`src/rtl/benes_pkg.sv`:
```
// Shared constants, stage-bit mapping, drain FSM states and PRNG helpers for
// the pipelined Benes permutation network.
package benes_pkg;

  function automatic int benes_log2(input int n);
    int r;
    r = 0;
    while ((1 << r) < n) r++;
    return r;
  endfunction

  function automatic int benes_nstg(input int w);
    return 2 * benes_log2(w) - 1;
  endfunction

  function automatic int benes_nbits(input int w);
    return w * benes_log2(w) - w / 2;
  endfunction

  // Butterfly bit for stage s: descend L-1..0, then climb back up to L-1.
  function automatic int benes_stage_bit(input int s, input int l);
    return (s < l) ? (l - 1 - s) : (s - l + 1);
  endfunction

  typedef enum logic [1:0] {
    RUN   = 2'd0,
    DRAIN = 2'd1,
    DONE  = 2'd2
  } benes_state_e;

  localparam logic [31:0] PRNG_SEED = 32'h2545F491;

  function automatic logic [31:0] xorshift32(input logic [31:0] x);
    logic [31:0] y;
    y = x ^ (x << 13);
    y = y ^ (y >> 17);
    y = y ^ (y << 5);
    return y;
  endfunction

endpackage

```
`src/rtl/benes_stage.sv`:
```
// One Benes switch column: WIDTH/2 two-way switches on butterfly bit B,
// followed by the stage's data/valid register.
module benes_stage #(
  parameter int WIDTH = 8,
  parameter int DW    = 8,
  parameter int B     = 0
) (
  input  logic                  clk,
  input  logic                  rst_n,
  input  logic                  i_en,
  input  logic                  i_valid,
  input  logic [WIDTH*DW-1:0]   i_data,
  input  logic [WIDTH/2-1:0]    i_sw,
  output logic                  o_valid,
  output logic [WIDTH*DW-1:0]   o_data
);

  logic [WIDTH*DW-1:0] w_sw_data;

  // Element gi belongs to switch J (index with bit B removed); its partner is gi^(1<<B).
  for (genvar gi = 0; gi < WIDTH; gi++) begin : g_el
    localparam int J = ((gi >> (B + 1)) << B) | (gi & ((1 << B) - 1));
    localparam int P = gi ^ (1 << B);
    assign w_sw_data[gi*DW +: DW] = i_sw[J] ? i_data[P*DW +: DW] : i_data[gi*DW +: DW];
  end

  always_ff @(posedge clk or negedge rst_n) begin
    if (!rst_n) begin
      o_valid <= 1'b0;
      o_data  <= '0;
    end else if (i_en) begin
      o_valid <= i_valid;
      o_data  <= w_sw_data;
    end
  end

endmodule

```
`src/rtl/benes_perm_pipe.sv`:
```
// Fully pipelined Benes permutation network with valid/ready stream, shadow
// control register and flush/drain FSM. Optional macro: BENES_PRNG_EN.
module benes_perm_pipe
  import benes_pkg::*;
#(
  parameter  int WIDTH = 8,
  parameter  int DW    = 8,
  localparam int L     = benes_log2(WIDTH),
  localparam int NSTG  = 2 * L - 1,
  localparam int NBITS = WIDTH * L - WIDTH / 2
) (
  input  logic                  clk,
  input  logic                  rst_n,
  input  logic                  in_valid,
  output logic                  in_ready,
  input  logic [WIDTH*DW-1:0]   in_data,
  output logic                  out_valid,
  input  logic                  out_ready,
  output logic [WIDTH*DW-1:0]   out_data,
  input  logic                  cfg_valid,
  input  logic [NBITS-1:0]      cfg_data,
  input  logic                  flush,
  output logic                  flush_done,
  output logic                  busy,
  output logic [1:0]            dbg_state
`ifdef BENES_PRNG_EN
  ,
  input  logic                  cfg_rand
`endif
);

  localparam int HW = WIDTH / 2;

  // Handshake: a beat moves on a clock edge where valid && ready; the whole
  // pipe shifts only when the output register is empty or being drained.
  benes_state_e        r_state, w_state_nxt;
  logic                r_pulsed;
  logic [NBITS-1:0]    r_shadow;
  logic [NBITS-1:0]    w_beat_ctrl;
  logic [NSTG-1:0]     w_valid;
  logic [WIDTH*DW-1:0] w_data [NSTG];
  logic                w_adv;
  logic                w_accept;

  assign w_adv     = !out_valid || out_ready;
  assign w_accept  = in_valid && in_ready;
  assign out_valid = w_valid[NSTG-1];
  assign out_data  = w_data[NSTG-1];
  assign busy      = |w_valid;
  assign dbg_state = r_state;

  always_ff @(posedge clk or negedge rst_n) begin
    if (!rst_n) r_shadow <= '0;
    else if (cfg_valid) r_shadow <= cfg_data;
  end

`ifdef BENES_PRNG_EN
  localparam int NG = (NBITS + 31) / 32;
  logic [32*NG-1:0] r_prng;

  always_ff @(posedge clk or negedge rst_n) begin
    if (!rst_n) begin
      for (int k = 0; k < NG; k++) r_prng[k*32 +: 32] <= PRNG_SEED + 32'(k);
    end else if (w_accept && cfg_rand) begin
      for (int k = 0; k < NG; k++) r_prng[k*32 +: 32] <= xorshift32(r_prng[k*32 +: 32]);
    end
  end

  assign w_beat_ctrl = cfg_rand ? r_prng[NBITS-1:0] : (cfg_valid ? cfg_data : r_shadow);
`else
  assign w_beat_ctrl = cfg_valid ? cfg_data : r_shadow;
`endif

  // Each beat's control travels with it; already-consumed slices are dropped.
  for (genvar s = 0; s < NSTG; s++) begin : g_stg
    localparam int RW = (NSTG - s) * HW;
    logic [RW-1:0]       w_cin;
    logic                w_vin;
    logic [WIDTH*DW-1:0] w_din;

    if (s == 0) begin : g_first
      assign w_cin = w_beat_ctrl;
      assign w_vin = w_accept;
      assign w_din = in_data;
    end else begin : g_next
      assign w_cin = g_stg[s-1].g_carry.r_cout;
      assign w_vin = w_valid[s-1];
      assign w_din = w_data[s-1];
    end

    benes_stage #(
      .WIDTH (WIDTH),
      .DW    (DW),
      .B     (benes_stage_bit(s, L))
    ) u_stage (
      .clk     (clk),
      .rst_n   (rst_n),
      .i_en    (w_adv),
      .i_valid (w_vin),
      .i_data  (w_din),
      .i_sw    (w_cin[HW-1:0]),
      .o_valid (w_valid[s]),
      .o_data  (w_data[s])
    );

    if (s < NSTG - 1) begin : g_carry
      logic [RW-HW-1:0] r_cout;
      always_ff @(posedge clk or negedge rst_n) begin
        if (!rst_n) r_cout <= '0;
        else if (w_adv) r_cout <= w_cin[RW-1:HW];
      end
    end
  end

  always_ff @(posedge clk or negedge rst_n) begin
    if (!rst_n) begin
      r_state  <= RUN;
      r_pulsed <= 1'b0;
    end else begin
      r_state  <= w_state_nxt;
      r_pulsed <= (r_state == DONE);
    end
  end

  // r_pulsed limits flush_done to the first DONE cycle while flush stays high.
  always_comb begin
    w_state_nxt = r_state;
    in_ready    = 1'b0;
    flush_done  = 1'b0;
    case (r_state)
      RUN: begin
        in_ready = w_adv;
        if (flush) w_state_nxt = DRAIN;
      end
      DRAIN: begin
        if (!busy) w_state_nxt = DONE;
      end
      DONE: begin
        flush_done = !r_pulsed;
        if (!flush) w_state_nxt = RUN;
      end
      default: w_state_nxt = RUN;
    endcase
  end

endmodule
```
`config.mk`:
```
export PLATFORM = asap7
export DESIGN_NAME = benes_perm_pipe
export DESIGN_NICKNAME = d
export VERILOG_FILES = /design/src/rtl/benes_pkg.sv /design/src/rtl/benes_stage.sv /design/src/rtl/benes_perm_pipe.sv
export SDC_FILE = /design/constraint.sdc
export NUM_CORES = 1
export LEC_CHECK = 0
export BUFFER_PORTS_ARGS = -buffer_cell BUFx2_ASAP7_75t_R
export CORE_MARGIN = 2
export CORE_UTILIZATION = 42
export CORNER = TC
export CTS_CLUSTER_DIAMETER = 30
export CTS_CLUSTER_SIZE = 20
export DETAILED_ROUTE_END_ITERATION = 10
export HOLD_SLACK_MARGIN = 10.0
export MAX_ROUTING_LAYER = M5
export PLACE_DENSITY = 0.69
export SYNTH_ARGS = -nofsm -noshare
export SYNTH_HDL_FRONTEND = slang
export SYNTH_SLANG_ARGS = --single-unit
```
`constraint.sdc`:
```
# times in ps, capacitances in fF
create_clock -name clk -period 670 [get_ports clk]
set_clock_uncertainty 20 [all_clocks]
set_input_delay 33.5 -clock clk [delete_from_list [all_inputs] [get_ports clk]]
set_output_delay 33.5 -clock clk [all_outputs]
set_load 0.5 [all_outputs]
```
==> impl_table.tex, run 1 <==
\begin{tabular}{lr}
\hline
Metric & Value \\
\hline
\multicolumn{2}{l}{\textbf{Power and ir drop}} \\
Proportion of power drawn by the clock network & a little over an eighth \\
IR Drop Worst-Case VDD & approximately 4.2 mV \\
Net switching power figure & about 1.2 mW \\
Design internal power & $\sim$2.2 mW \\
Proportion of power drawn by combinational gates & around 47\% \\
Cell area power density & 9800 nW/µm² \\
Sequential share of power & 40.2\% \\
Leakage power & $\sim$210 nW \\
Net Sw Frac & 35.8\% \\
Pwr Total & approximately 3.4 mW \\
\multicolumn{2}{l}{\textbf{Placed design}} \\
Number of buffers inserted by port buffering & $\sim$160 \\
Number of placed instances with taps included & approximately 2,600 \\
Total placed instance area & roughly 310 µm² \\
Worst slack at placement & roughly 280 ps \\
Gp weighted congestion & between 0.6 and 0.7 \\
Post-DP HPWL & roughly 4.6 mm \\
\multicolumn{2}{l}{\textbf{Logic synthesis}} \\
Yosys warns & 1 \\
Synthesized area per cell & between 0.1 and 0.15 µm² \\
Sequential-to-total area share from yosys stat & between 50 and 60\% \\
Gate count after technology mapping & between 1,500 and 2,000 \\
Dominant cells by area after synthesis & DFFASRHQNx1\_ASAP7\_75t\_R (51\%), OA211x2\_ASAP7\_75t\_R (10\%), NAND2x1\_ASAP7\_75t\_R (8.4\%) \\
Library cell occupying the most area in the post-synthesis netlist & DFFASRHQNx1\_ASAP7\_75t\_R \\
Top-area cell type share of the netlist area & 51.4\% \\
Cell area after synthesis & around 290 µm² \\
Count of different cell masters after synthesis & 25 \\
Number of storage elements in the synthesis netlist & 388 \\
\multicolumn{2}{l}{\textbf{Worst hold path}} \\
Class of the worst hold path & input pin to asynchronous set/reset pin \\
\multicolumn{2}{l}{\textbf{GRT}} \\
Vias in the first global route & $\sim$19,000 \\
Pin count of the biggest net entering global routing & $\sim$170 \\
Global-route wire length before repair & between 10 and 15 mm \\
Tot GR Track Use & between 10\% and 20\% \\
Global route total overflow & 0 \\
\multicolumn{2}{l}{\textbf{Detailed routing}} \\
Post-DRT Antenna Nets & 0 \\
Routed wirelength normalized by instance count & 2.18 µm \\
Vias after detailed routing & between 20,000 and 25,000 \\
Detailed Routing Iterations Pass 1 & 4 \\
WL final & 6.59 mm \\
Starting DRC count in detailed routing & roughly 770 \\
Number of design rule violations left after detail routing & 0 \\
Vias per Instance & $\sim$6.9 \\
\multicolumn{2}{l}{\textbf{Clock network}} \\
Clock buffers created by TritonCTS & 23 \\
Clk slew on worst S/H paths & around 15 ps \\
Clock sinks & around 390 \\
Maximum root-to-sink buffer count & 3 \\
Library cell used as clock root buffer & BUFx8\_ASAP7\_75t\_R \\
H-Tree Level Count & 1 \\
Insertion delay of the later-clocked pin in the worst-skew pair & 95 ps \\
TritonCTS clock tree & done \\
\multicolumn{2}{l}{\textbf{Timing}} \\
Share of the clock period used by the worst path after layout & roughly two thirds \\
Worst-margin pin slew & between 400 and 500 ps \\
RSZ-0062 raised after global routing & no \\
Number of pins with negative max-slew slack in the final report & 257 \\
Setup Viol. Count Final & 0 \\
Worst-case headroom to the max-slew limit & -36.9\% \\
Peak Freq & approximately 2200 MHz \\
Hold Vio Cnt, Final & 0 \\
Final hold slack & roughly 6.0 ps \\
Setup ws final & 211 ps \\
Clock period minus final worst setup slack & roughly 460 ps \\
Final-layout setup total negative slack & 0 ps \\
\multicolumn{2}{l}{\textbf{Critical path}} \\
Critical Path AT & 522 ps \\
CP Capture Type & register \\
Kind of start point of the critical path & register \\
Required time at the worst-slack endpoint & about 730 ps \\
Biggest fanout along the worst timing path & about 110 \\
Startpoint-to-endpoint class of the critical path & register to register \\
\multicolumn{2}{l}{\textbf{Final layout}} \\
Area occupied by multi-input gates & about 110 µm² \\
Final antenna diode count & 0 \\
Leading cell type in the layout, fill and taps excluded & BUFx2\_ASAP7\_75t\_R \\
Design Area, Final & between 300 and 400 µm² \\
Utilization after layout & 51.0\% \\
Area overhead of the layout relative to synthesis & 20.2\% \\
Fillers & between 3,000 and 4,000 \\
Number of nets in the finished design & between 2,000 and 3,000 \\
Share of final-layout standard cells stronger than drive strength 1 & 36.6\% \\
Count of placed standard cells in the final layout, fillers left out & 3,015 \\
Combined flip-flop and latch cell area & roughly 150 µm² \\
Commonest cells after routing, fill and taps aside & BUFx2\_ASAP7\_75t\_R (517), DFFASRHQNx1\_ASAP7\_75t\_R (388), TIEHIx1\_ASAP7\_75t\_R (388), INVx1\_ASAP7\_75t\_R (328), NAND2x1\_ASAP7\_75t\_R (275) \\
\multicolumn{2}{l}{\textbf{Floorplan}} \\
Die Width & 30.1 µm \\
\# IOs & 160 \\
Number of placement rows & 96 \\
Starting utilization of the core area & 42.4\% \\
Height of the die & between 30 and 40 µm \\
Die area & between 900 and 1000 µm² \\
Total core area & $\sim$670 µm² \\
\multicolumn{2}{l}{\textbf{Run status}} \\
Violations in the final reports & slew limit \\
Run status & finished, violations left \\
\multicolumn{2}{l}{\textbf{Run}} \\
Max-capacitance violation count & 0 \\
\hline
\end{tabular}
[synth_stat cells]
cell type / n
DFFASRHQNx1_ASAP7_75t_R: 388
INVx1_ASAP7_75t_R: 328
NAND2x1_ASAP7_75t_R: 275
OA211x2_ASAP7_75t_R: 256
AO21x1_ASAP7_75t_R: 243
BUFx2_ASAP7_75t_R: 130
AND2x2_ASAP7_75t_R: 91
AND3x1_ASAP7_75t_R: 68
AO221x2_ASAP7_75t_R: 40
AO21x2_ASAP7_75t_R: 30
AOI21x1_ASAP7_75t_R: 26
AO221x1_ASAP7_75t_R: 24
OA21x2_ASAP7_75t_R: 19
NOR2x1_ASAP7_75t_R: 17
BUFx3_ASAP7_75t_R: 13
BUFx6f_ASAP7_75t_R: 8
NAND2x2_ASAP7_75t_R: 8
BUFx12f_ASAP7_75t_R: 7
BUFx4f_ASAP7_75t_R: 6
OR2x2_ASAP7_75t_R: 4
AND4x1_ASAP7_75t_R: 1
AO22x1_ASAP7_75t_R: 1
INVx5_ASAP7_75t_R: 1
OR2x6_ASAP7_75t_R: 1
TIEHIx1_ASAP7_75t_R: 1
[flip-flops by register name, indices dropped and copies added, names as in the netlist]
register / flops
r_pulsed: 1
g_stg.u_stage.o_data: 320
g_stg.g_carry.r_cout: 40
dbg_state: 2
g_stg.u_stage.o_valid: 5
r_shadow: 20
[final timing paths]
path                                                 start                           to  slack [ps]  cells after the start
worst max-delay path              g_stg[4].u_stage.o_valid  g_stg[0].u_stage.o_data[34]         211                      8
min in group clk                               cfg_data[7]                  r_shadow[7]          11                      6
worst max register to register    g_stg[4].u_stage.o_valid  g_stg[0].u_stage.o_data[34]         211                      8
max in group asynchronous                            rst_n   g_stg[0].g_carry.r_cout[5]         495                      6
worst min-delay path                                 rst_n  g_stg[2].u_stage.o_data[57]           6                      6
worst min register to register  g_stg[2].g_carry.r_cout[7]   g_stg[3].g_carry.r_cout[3]          31                      1
[power by group through the flow]
stage / combinational [mW] / clock [mW] / sequential, mW
floorplan: 1.30 / 0 / 1.31
global placement: 1.46 / 0 / 1.36
detailed placement: 1.48 / 0 / 1.37
CTS: 1.56 / 0.452 / 1.36
global route: 1.65 / 0.471 / 1.37
finish: 1.57 / 0.449 / 1.36
[what timing repair did]
action	CTS	global route
setup buffers	0	0
hold buffers	358	2
endpoints found under the hold margin	179	20
[layout make-up]
cell class,count,area share (%)
sequential,388,42.7
multi-input combinational,1104,32.1
timing repair buffer,541,11.9
tie,388,4.93
inverter,329,4.20
tap,241,2.04
clock buffer,23,2.02
clock inverter,1,0.102
[critical path, stage by stage (launching register included)]
cell and delay (ps):
DFFASRHQNx1_ASAP7_75t_R 74, OR2x6_ASAP7_75t_R 59, BUFx24_ASAP7_75t_R 55, BUFx6f_ASAP7_75t_R 56, AND2x2_ASAP7_75t_R 33, BUFx2_ASAP7_75t_R 20, AND3x1_ASAP7_75t_R 19, AO221x2_ASAP7_75t_R 36
BUFx2_ASAP7_75t_R 22
[cells by family after synthesis]
group | after synthesis | synth area share [%]
AOI/OAI and AO/OA | 639 | 24.2
buffers and inverters | 493 | 10.0
DFF | 388 | 51.4
other | 1 | 0.0153
and+or+nand+nor | 465 | 14.4
[routing by layer]
layer | routed length (µm) | part of all wire (%) | vias up | GRT usage [%]
M4 | 655 | 9.9 | 125 | 1.50
M5 | 153 | 2.3 | 0 | 1.32
M2 | 2440 | 37 | 11836 | 20.5
M1 | - | - | 7745 | -
M6 | 0 | 0 | 0 | -
M3 | 3340 | 51 | 1225 | 18.0
M7 | 0 | 0 | - | -
(Power assumes the default switching activity.)
==> run 2: changes to the inputs <==
==> constraint.sdc (replaced) <==
# times in ps, capacitances in fF
create_clock -name clk -period 436 [get_ports clk]
set_clock_uncertainty 20 [all_clocks]
set_input_delay 21.8 -clock clk [delete_from_list [all_inputs] [get_ports clk]]
set_output_delay 21.8 -clock clk [all_outputs]
set_load 0.5 [all_outputs]
==> run 2 against run 1 <==
Net effect: the run now ends clean; count of clock-buffer cells in the layout is the same; cell count is 1.1% higher; wire length rose by 3.2%; power grew 54%; sequential cell count is the same; utilization rose by 0.38 points; global-route usage grew 0.39 points.
==> impl_table.tex, run 2 (synthesis results as in run 1) <==
\begin{tabular}{lr}
\hline
Metric & Value \\
\hline
\multicolumn{2}{l}{\textbf{Floorplan}} \\
Height of the die & 30.1 µm (unchanged) \\
Number of placement rows & 96 (unchanged) \\
\# IOs & 160 (unchanged) \\
Die Width & 30.1 µm (unchanged) \\
Die area & 907 µm² (unchanged) \\
Total core area & 675 µm² (unchanged) \\
Starting utilization of the core area & 42.4\% (unchanged) \\
\multicolumn{2}{l}{\textbf{Detailed routing}} \\
Post-DRT Antenna Nets & 0 (unchanged) \\
Starting DRC count in detailed routing & 655 (-14\%) \\
Detailed Routing Iterations Pass 1 & 4 (unchanged) \\
Routed wirelength normalized by instance count & 2.23 µm (+2.1\%) \\
WL final & 6.79 mm (+3.2\%) \\
Vias after detailed routing & 21,148 (+1.0\%) \\
Vias per Instance & 6.94 (about the same) \\
Number of design rule violations left after detail routing & 0 (unchanged) \\
\multicolumn{2}{l}{\textbf{Clock network}} \\
Insertion delay of the later-clocked pin in the worst-skew pair & 94 ps (about the same) \\
H-Tree Level Count & 1 (unchanged) \\
Clk slew on worst S/H paths & 16 ps (about the same) \\
Clock sinks & 388 (unchanged) \\
TritonCTS clock tree & done \\
Library cell used as clock root buffer & BUFx8\_ASAP7\_75t\_R \\
Clock buffers created by TritonCTS & 23 (unchanged) \\
Maximum root-to-sink buffer count & 3 (unchanged) \\
\multicolumn{2}{l}{\textbf{Critical path}} \\
Minimum setup slack among reg-to-reg paths & 64 ps (-148 ps) \\
Startpoint-to-endpoint class of the critical path & register to register \\
CP Capture Type & register \\
Biggest fanout along the worst timing path & 79 (-29\%) \\
Kind of start point of the critical path & register \\
Critical Path AT & 435 ps (-87 ps) \\
Required time at the worst-slack endpoint & 499 ps (-235 ps) \\
\multicolumn{2}{l}{\textbf{Timing}} \\
Hold Vio Cnt, Final & 0 (unchanged) \\
Share of the clock period used by the worst path after layout & 85.4\% (+17 points) \\
Setup Viol. Count Final & 0 (unchanged) \\
Clock period minus final worst setup slack & 372 ps (-86.3 ps) \\
Peak Freq & 2690 MHz (+23\%) \\
Worst-case headroom to the max-slew limit & 24.3\% (+61 points) \\
Number of pins with negative max-slew slack in the final report & 0 (-100\%) \\
Final-layout setup total negative slack & 0 ps (unchanged) \\
Worst-margin pin slew & 242 ps (-196 ps) \\
RSZ-0062 raised after global routing & no \\
\multicolumn{2}{l}{\textbf{GRT}} \\
Pin count of the biggest net entering global routing & 109 (-37\%) \\
Vias in the first global route & 18,966 (+2.3\%) \\
Global route total overflow & 0 (unchanged) \\
Global-route wire length before repair & 10.3 mm (+3.1\%) \\
Tot GR Track Use & 11.5\% (+0.39 points) \\
\multicolumn{2}{l}{\textbf{Power and ir drop}} \\
Leakage power & 217 nW (+1.3\%) \\
IR Drop Worst-Case VDD & 7.44 mV (+77\%) \\
Cell area power density & 15,000 nW/µm² (+53\%) \\
Pwr Total & 5.20 mW (+54\%) \\
\multicolumn{2}{l}{\textbf{Final layout}} \\
Largest register by flop count & g\_stg.u\_stage.o\_data \\
Commonest cells after routing, fill and taps aside & BUFx2\_ASAP7\_75t\_R (539), DFFASRHQNx1\_ASAP7\_75t\_R (388), TIEHIx1\_ASAP7\_75t\_R (388), INVx1\_ASAP7\_75t\_R (328), NAND2x1\_ASAP7\_75t\_R (275) \\
Largest register FFs & 320 (unchanged) \\
Share of final-layout standard cells stronger than drive strength 1 & 37.3\% (+0.72 points) \\
Leading cell type in the layout, fill and taps excluded & BUFx2\_ASAP7\_75t\_R \\
Number of nets in the finished design & 2,897 (+1.1\%) \\
Fillers & 3,318 (-2.0\%) \\
Area overhead of the layout relative to synthesis & 21.1\% \\
Design Area, Final & 347 µm² (+0.75\%) \\
Final antenna diode count & 0 (unchanged) \\
Combined flip-flop and latch cell area & 147 µm² (unchanged) \\
Area occupied by multi-input gates & 110 µm² (unchanged) \\
Biggest registers after layout & g\_stg.u\_stage.o\_data x320, g\_stg.g\_carry.r\_cout x40, r\_shadow x20 \\
\multicolumn{2}{l}{\textbf{Run status}} \\
Run status & finished, final reports clean \\
\multicolumn{2}{l}{\textbf{Run}} \\
Max-capacitance violation count & 0 (unchanged) \\
\multicolumn{2}{l}{\textbf{Placed design}} \\
Gp weighted congestion & 0.646 (about the same) \\
Total placed instance area & 311 µm² (+0.46\%) \\
Post-DP HPWL & 4.71 mm (+3.1\%) \\
Number of buffers inserted by port buffering & 159 (unchanged) \\
\multicolumn{2}{l}{\textbf{Worst hold path}} \\
Class of the worst hold path & input pin to register \\
\hline
\end{tabular}
-- run 2: per-stage QoR --
step | std cells | utilization [%] | setup slack [ps] | hold WS, ps
finish | 3047 | 51.4 | 63.8 | 15.3
global placement | 2641 | 46.2 | 119 | 23.0
detailed placement | 2641 | 46.2 | 118 | 23.6
CTS | 3047 | 51.4 | 50.9 | 10.2
floorplan | 2373 | - | 187 | -19.4
global route | 3047 | 51.4 | 42.6 | 12.2
-- run 2: area by class of cell --
class | count | share of cell area, %
inverter | 329 | 4.17
multi-input combinational | 1104 | 31.9
tap | 241 | 2.03
timing repair buffer | 573 | 12.5
sequential | 388 | 42.4
clock inverter | 1 | 0.101
tie | 388 | 4.90
clock buffer | 23 | 2.00
-- run 2: path summary, 6_finish.rpt --
check | from | to | depth (start not counted)
setup / recovery | g_stg[4].u_stage.o_valid | g_stg[0].u_stage.o_data[7] | 7
hold / removal | in_data[56] | g_stg[0].u_stage.o_data[24] | 7
setup reg to reg | g_stg[4].u_stage.o_valid | g_stg[0].u_stage.o_data[7] | 7
hold reg to reg | g_stg[1].g_carry.r_cout[10] | g_stg[2].g_carry.r_cout[6] | 1
max in group asynchronous | rst_n | g_stg[1].u_stage.o_data[37] | 6
min in group asynchronous | rst_n | g_stg[3].u_stage.o_data[45] | 6
-- run 2: critical path: stages (launching register included) --
cell and delay (ps):
DFFASRHQNx1_ASAP7_75t_R 74, OR2x6_ASAP7_75t_R 53, BUFx3_ASAP7_75t_R 61, AND2x2_ASAP7_75t_R 31, BUFx2_ASAP7_75t_R 19, AND3x1_ASAP7_75t_R 17
AO221x2_ASAP7_75t_R 35, BUFx2_ASAP7_75t_R 20
-- run 2: repair_timing --
action                    CTS  global route
setup buffers               0             0
hold endpoints to repair  360             0
hold buffers              382             0
-- run 2: power breakdown --
part | switching (mW) | internal, mW | total, mW
logic | 1.22 | 1.26 | 2.48
registers | 0.297 | 1.73 | 2.02
clock network | 0.352 | 0.341 | 0.693
-- run 2: layer usage --
layer | share of wire (%) | global-route usage, % | routed length [µm] | up-vias
M3 | 51 | 18.8 | 3460 | 1290
M2 | 36 | 21.0 | 2480 | 11917
M7 | 0 | - | 0 | -
M1 | - | - | - | 7809
M4 | 10 | 1.57 | 710 | 132
M5 | 2.2 | 1.26 | 149 | 0
M6 | 0 | - | 0 | 0
